### src/rtl/traffic_lights.sv
// traffic_lights: red/yellow/green controller on a 2 kHz tick with off and blinking-yellow modes.
// Define TRAFFIC_LIGHTS_CFG_ANY_STATE_EN to accept time-config commands in every state
// instead of only in the unregulated (blinking yellow) mode.
module traffic_lights #(
    parameter int BLINK_HALF_PERIOD_MS  = 10,
    parameter int BLINK_GREEN_TIME_TICK = 2,
    parameter int RED_YELLOW_MS         = 15,
    parameter int DEFAULT_GREEN_MS      = 1000,
    parameter int DEFAULT_RED_MS        = 1000,
    parameter int DEFAULT_YELLOW_MS     = 1000
) (
    input  logic        clk_0m002,
    input  logic        srst_i,
    input  logic [2:0]  cmd_type_i,
    input  logic        cmd_val_i,
    input  logic [15:0] cmd_data_i,
    output logic        red_o,
    output logic        yellow_o,
    output logic        green_o
);
    typedef enum logic [2:0] {
        OFF, RED, RED_YELLOW, GREEN, GREEN_BLINK, YELLOW, NOTRANSITION
    } state_t;

    localparam logic [16:0] HALF_TICKS = 17'(BLINK_HALF_PERIOD_MS * 2);
    localparam logic [16:0] RY_TICKS   = (RED_YELLOW_MS == 0) ? 17'd1 : 17'(RED_YELLOW_MS * 2);
    localparam int          NW         = $clog2(2 * BLINK_GREEN_TIME_TICK) + 1;
    localparam logic [NW-1:0] LAST_HALF = NW'(2 * BLINK_GREEN_TIME_TICK - 1);

    state_t        state, state_nxt;
    logic [16:0]   cnt, cnt_nxt;
    logic [16:0]   len, len_nxt;
    logic [NW-1:0] half, half_nxt;
    logic [15:0]   green_ms, red_ms, yellow_ms;
    logic          mode_cmd, entry, cfg_en;

    // ms to ticks; a stored zero still yields a one-tick phase
    function automatic logic [16:0] to_ticks(input logic [15:0] ms);
        return (ms == 16'd0) ? 17'd1 : {ms, 1'b0};
    endfunction

`ifdef TRAFFIC_LIGHTS_CFG_ANY_STATE_EN
    assign cfg_en = cmd_val_i;
`else
    assign cfg_en = cmd_val_i && (state == NOTRANSITION);
`endif

    assign mode_cmd = cmd_val_i && (cmd_type_i <= 3'd2);

    // state register, phase counter, blink half counter and latched phase length
    always_ff @(posedge clk_0m002 or posedge srst_i) begin
        if (srst_i) begin
            state <= OFF;
            cnt   <= '0;
            half  <= '0;
            len   <= '0;
        end else begin
            state <= state_nxt;
            cnt   <= cnt_nxt;
            half  <= half_nxt;
            len   <= len_nxt;
        end
    end

    // phase times; a new value is only picked up when its phase is next entered
    always_ff @(posedge clk_0m002 or posedge srst_i) begin
        if (srst_i) begin
            green_ms  <= 16'(DEFAULT_GREEN_MS);
            red_ms    <= 16'(DEFAULT_RED_MS);
            yellow_ms <= 16'(DEFAULT_YELLOW_MS);
        end else begin
            if (cfg_en && cmd_type_i == 3'd3) green_ms  <= cmd_data_i;
            if (cfg_en && cmd_type_i == 3'd4) red_ms    <= cmd_data_i;
            if (cfg_en && cmd_type_i == 3'd5) yellow_ms <= cmd_data_i;
        end
    end

    // next state: phase expiry first, then mode commands override it
    always_comb begin
        state_nxt = state;
        cnt_nxt   = cnt + 17'd1;
        half_nxt  = half;
        case (state)
            OFF: cnt_nxt = cnt;
            RED, RED_YELLOW, GREEN, YELLOW:
                if (cnt == len - 17'd1)
                    state_nxt = (state == RED)        ? RED_YELLOW :
                                (state == RED_YELLOW) ? GREEN :
                                (state == GREEN)      ? GREEN_BLINK : RED;
            GREEN_BLINK, NOTRANSITION:
                if (cnt == HALF_TICKS - 17'd1) begin
                    cnt_nxt  = '0;
                    half_nxt = half + 1'b1;
                    if (state == GREEN_BLINK && half == LAST_HALF) state_nxt = YELLOW;
                end
            default: state_nxt = OFF;
        endcase
        if (mode_cmd)
            state_nxt = (cmd_type_i == 3'd0) ? RED : (cmd_type_i == 3'd1) ? OFF : NOTRANSITION;
        entry = mode_cmd || (state_nxt != state);
        if (entry) begin
            cnt_nxt  = '0;
            half_nxt = '0;
        end
        len_nxt = !entry                   ? len :
                  (state_nxt == RED)        ? to_ticks(red_ms) :
                  (state_nxt == RED_YELLOW) ? RY_TICKS :
                  (state_nxt == GREEN)      ? to_ticks(green_ms) :
                  (state_nxt == YELLOW)     ? to_ticks(yellow_ms) : 17'd1;
    end

    // lamps: blinking phases are lit during even half periods
    always_comb begin
        red_o    = (state == RED) || (state == RED_YELLOW);
        yellow_o = (state == RED_YELLOW) || (state == YELLOW) || (state == NOTRANSITION && !half[0]);
        green_o  = (state == GREEN) || (state == GREEN_BLINK && !half[0]);
    end
endmodule

### config.mk
export PLATFORM = asap7
export DESIGN_NAME = traffic_lights
export DESIGN_NICKNAME = d
export VERILOG_FILES = /design/src/rtl/traffic_lights.sv
export SDC_FILE = /design/constraint.sdc
export NUM_CORES = 1
export LEC_CHECK = 0
export BUFFER_PORTS_ARGS = -buffer_cell BUFx2_ASAP7_75t_R
export CAP_MARGIN = 20
export CORE_AREA = 2.5 2.5 14.7 14.9
export CORNER = BC
export DETAILED_ROUTE_END_ITERATION = 10
export DIE_AREA = 0 0 17.2 17.4
export GPL_ROUTABILITY_DRIVEN = 0
export HOLD_SLACK_MARGIN = 6.0
export PLACE_DENSITY = 0.76
export SKIP_CTS_REPAIR_TIMING = 1
export SLEW_MARGIN = 20
export SYNTH_ARGS = -nofsm -noshare
export SYNTH_HDL_FRONTEND = slang
export SYNTH_SLANG_ARGS = --single-unit
### constraint.sdc
# times in ps, capacitances in fF
create_clock -name clk_0m002 -period 840 [get_ports clk_0m002]
set_input_delay 168 -clock clk_0m002 [delete_from_list [all_inputs] [get_ports clk_0m002]]
set_output_delay 168 -clock clk_0m002 [all_outputs]
set_load 1 [all_outputs]
==> metrics.md <==
| Metric | Value |
|---|---|
| Status | finished clean |
| Synthesized flop and latch total | 88 |
| Most frequent cell after synthesis | DFFASRHQNx1 |
| # DRC | 0 |
| CP cell instances | AND5x2 -> AND5x1 -> XNOR2x2 -> OA31x2 -> AND5x2 -> NOR3x1 -> OAI21x1 -> INVx2 -> OR4x1 -> OA211x2 -> AOI22x1 |
| Fin. max-slew vios | 0 |
| Share of layout cells above drive strength 1 | a little under a third |
| Min-Delay Path Depth | 1 |
| Worst reg2reg path endpoint | len[4]$_DFFE_PP0P_ |
| Total grt overflow | 0 |
| Via Count | 5594 |
| Diode count | 0 |
| Seq/Total Area, Yosys | a little over two fifths |
| Post-layout nets | 648 |
| Mapped Cells | 538 |
| Sink Count | 88 |
| Post-DP HPWL | 1150 um |
| I/O Buffers | 24 |
| DR vias/cell | 7.76 |
| Setup crit end kind | flip-flop |
| IO Count | 25 |
| Max cap viols | 0 |
| Synth area leaders | DFFASRHQNx1 (42%), OA21x2 (7.5%), NAND2x1 (7.2%) |
| Final Critical Period | 438 ps |
| Worst hold endpoint | len[16]$_DFFE_PP0P_ |
| WL M4 | about 150 um |
| Syn Area/Cell | 0.147 sq um |
| Clock tree from TritonCTS | done |
| Yosys top cell area share | ~42% |
| Crit path launch type | flip-flop |
| Reg2reg path depth | 11 |
| Die width | 17.2 um |
| Synth area leader | DFFASRHQNx1 |
| Largest net degree at the start of global routing | 55 |
| DIE HEIGHT | between 15 and 20 um |
| HP Class | flip-flop to flip-flop |
| CTS H-tree depth | 3 |
| Synthesis Warnings | 1 |
| Setup tns final | 0 ps |
| Slew @ Worst Pin | 230 ps |
| Worst-Skew Late Latency | 49 ps |
| Fmax achieved | 2280 MHz |
| TritonCTS Buffers | 9 |
| Antenna Violating Nets Remaining | 0 |
| Clk_skew | 3.31 ps |
| Count of cell types in the netlist | 39 |
| CP arrival | 473 ps |
| Peak VDD IR | approximately 1600 uV |
| Layout Utilization | 58.5% |
| RSZ-0062 raised after global routing | false |
| Initial core utilization | between 50% and 60% |
| Final Hold Fails | 0 |
| CP max stage delay | 65 ps |
| Final WL | about 1600 um |
| Primary FF master, synth | DFFASRHQNx1 |
| WL M2 | 583 um |
| Hold_sp | len[16]$_DFFE_PP0P_ |
| M3 WL post-DR | about 800 um |
| Clk pin slew, worst setup/hold paths | 20 ps |
| Crit-path slowest cell | DFFASRHQNx1 |
| Crit path max fanout | 20 |
| DR pass1 iterations | 4 |
| Rel. slew slack | 28.2% |
| Rows | 45 |
| FF-to-FF Start | len[2]$_DFFE_PP0P_ |
| Crit path top cell by count | AND5x2 |
| Root buffer cell | BUFx4 |
| Static leakage | 43.4 nW |
| Critical path required time | 875 ps |
| Core footprint | 148 sq um |
| Die area | 299 sq um |
| Drt first-iter violations | ~210 |
| Async SR Flop Fraction | between 90% and 100% |
| P&R area growth vs syn | 9.06% |
| Cell area after technology mapping | 79.2 sq um |
| Routed wire per std cell | ~2.2 um |
| Vias in the first global route | around 5000 |
| Commonest cells post-synth | DFFASRHQNx1 (88), NAND2x1 (65), OA21x2 (58), OR3x1 (30) |
| R2r setup slk | 402 ps |
| Total GRT Usage | 6.40% |
| Crit Path Class | flip-flop to flip-flop |
| Final setup viols | 0 |
| Power density cells | 8190 nW/um^2 |
| Buffer depth of the longest clock path | 2 |
| First-pass GRT wire length | about 2500 um |
| Final Cycle Share | 52.2% |
| Fillcell total | around 770 |
logic make-up after synthesis:
family                     synth area share, %
and+or+nand+nor                           27.5
xor gates and xnor gates                  5.67
buffers and inverters                     5.19
AOI/OAI and AO/OA                         19.3
other                                   0.0552
DFF                                       42.1
adders and majority gates                0.166
where the power goes:
group,internal [mW],leakage (nW),switching [mW]
combinational,0.157,31.7,0.120
sequential,0.242,10.4,0.0920
clock,0.0407,1.28,0.0558
total,0.439,43.4,0.268
per-stage QoR:
| stage | cell area (sq um) | std cells | setup slack (ps) | hold slack [ps] | power, mW |
|---|---|---|---|---|---|
| final | 86.4 | 721 | 402 | 40.3 | 0.707 |
| after global routing | 86.4 | 721 | 392 | 42.5 | 0.730 |
| after CTS | 86.4 | 721 | 410 | 40.7 | 0.706 |
| after detailed placement | 84.7 | 705 | 414 | 40.7 | 0.612 |
| after global placement | 84.7 | 705 | 418 | 40.2 | 0.607 |
| after floorplan | 83.0 | 625 | 422 | 38.5 | 0.585 |
cell usage in the layout, fill, tap and decap left out, types with 10 or more instances in the layout:
cell type    Yosys  layout
AOI22x1         16      16
NAND2x1         65      65
XNOR2x2         15      15
OR4x1           16      16
TIEHIx1          1      88
OR2x2           10      10
INVx1           27      26
AND4x1          27      27
AND3x1          26      26
BUFx2           27      25
OA21x2          58      58
XOR2x2          13      13
AND2x2          21      21
OA211x2         21      21
OR3x1           30      30
DFFASRHQNx1     88      88
OAI21x1         10      10
worst max path at each step:
stage	endpoint	depth (start not counted)	slack (ps)	start
floorplan	green_ms[3]$_DFFE_PP1P_	1	422	srst_i
global placement	len[2]$_DFFE_PP0P_	11	418	len[2]$_DFFE_PP0P_
detailed placement	len[2]$_DFFE_PP0P_	11	414	len[2]$_DFFE_PP0P_
CTS	len[4]$_DFFE_PP0P_	11	410	len[2]$_DFFE_PP0P_
global route	len[4]$_DFFE_PP0P_	11	392	len[2]$_DFFE_PP0P_
finish	len[4]$_DFFE_PP0P_	11	402	len[2]$_DFFE_PP0P_
layout make-up:
type                    instances  area, sq um  share of cell area, %
clock buffers                  12         1.34                   1.55
repair buffers                 26         1.92                   2.23
clock inverters                 4        0.335                  0.388
inverters                      28         1.25                   1.45
flip-flops and latches         88         33.4                   38.6
well taps                      90         2.62                   3.04
tie cells                      88         3.85                   4.46
multi-input cells             385         41.7                   48.3
metal layers:
metal  up-vias  part of all wire, %  global-route usage (%)
M1        2017                    -                       -
M2        3168                   37                    14.4
M3         373                   51                    12.9
M4          34                  9.3                    1.65
M5           2                  2.8                    2.00
M6           0                0.064                       0
M7           -                    0                       0
critical path: cells and delay by family, from the launching register on:
kind,cells,cell delay (ps)
AOI/OAI and AO/OA,4,107
xor gates and xnor gates,1,23
buffers and inverters,1,40
DFF,1,65
and+or+nand+nor,5,179
sequential cells by signal, indices dropped and copies added, names as in the netlist:
signal,flops
state,3
cnt,17
yellow_ms,16
len,17
green_ms,16
red_ms,16
half,3
No activity file was read; power rests on OpenSTA's default activity.
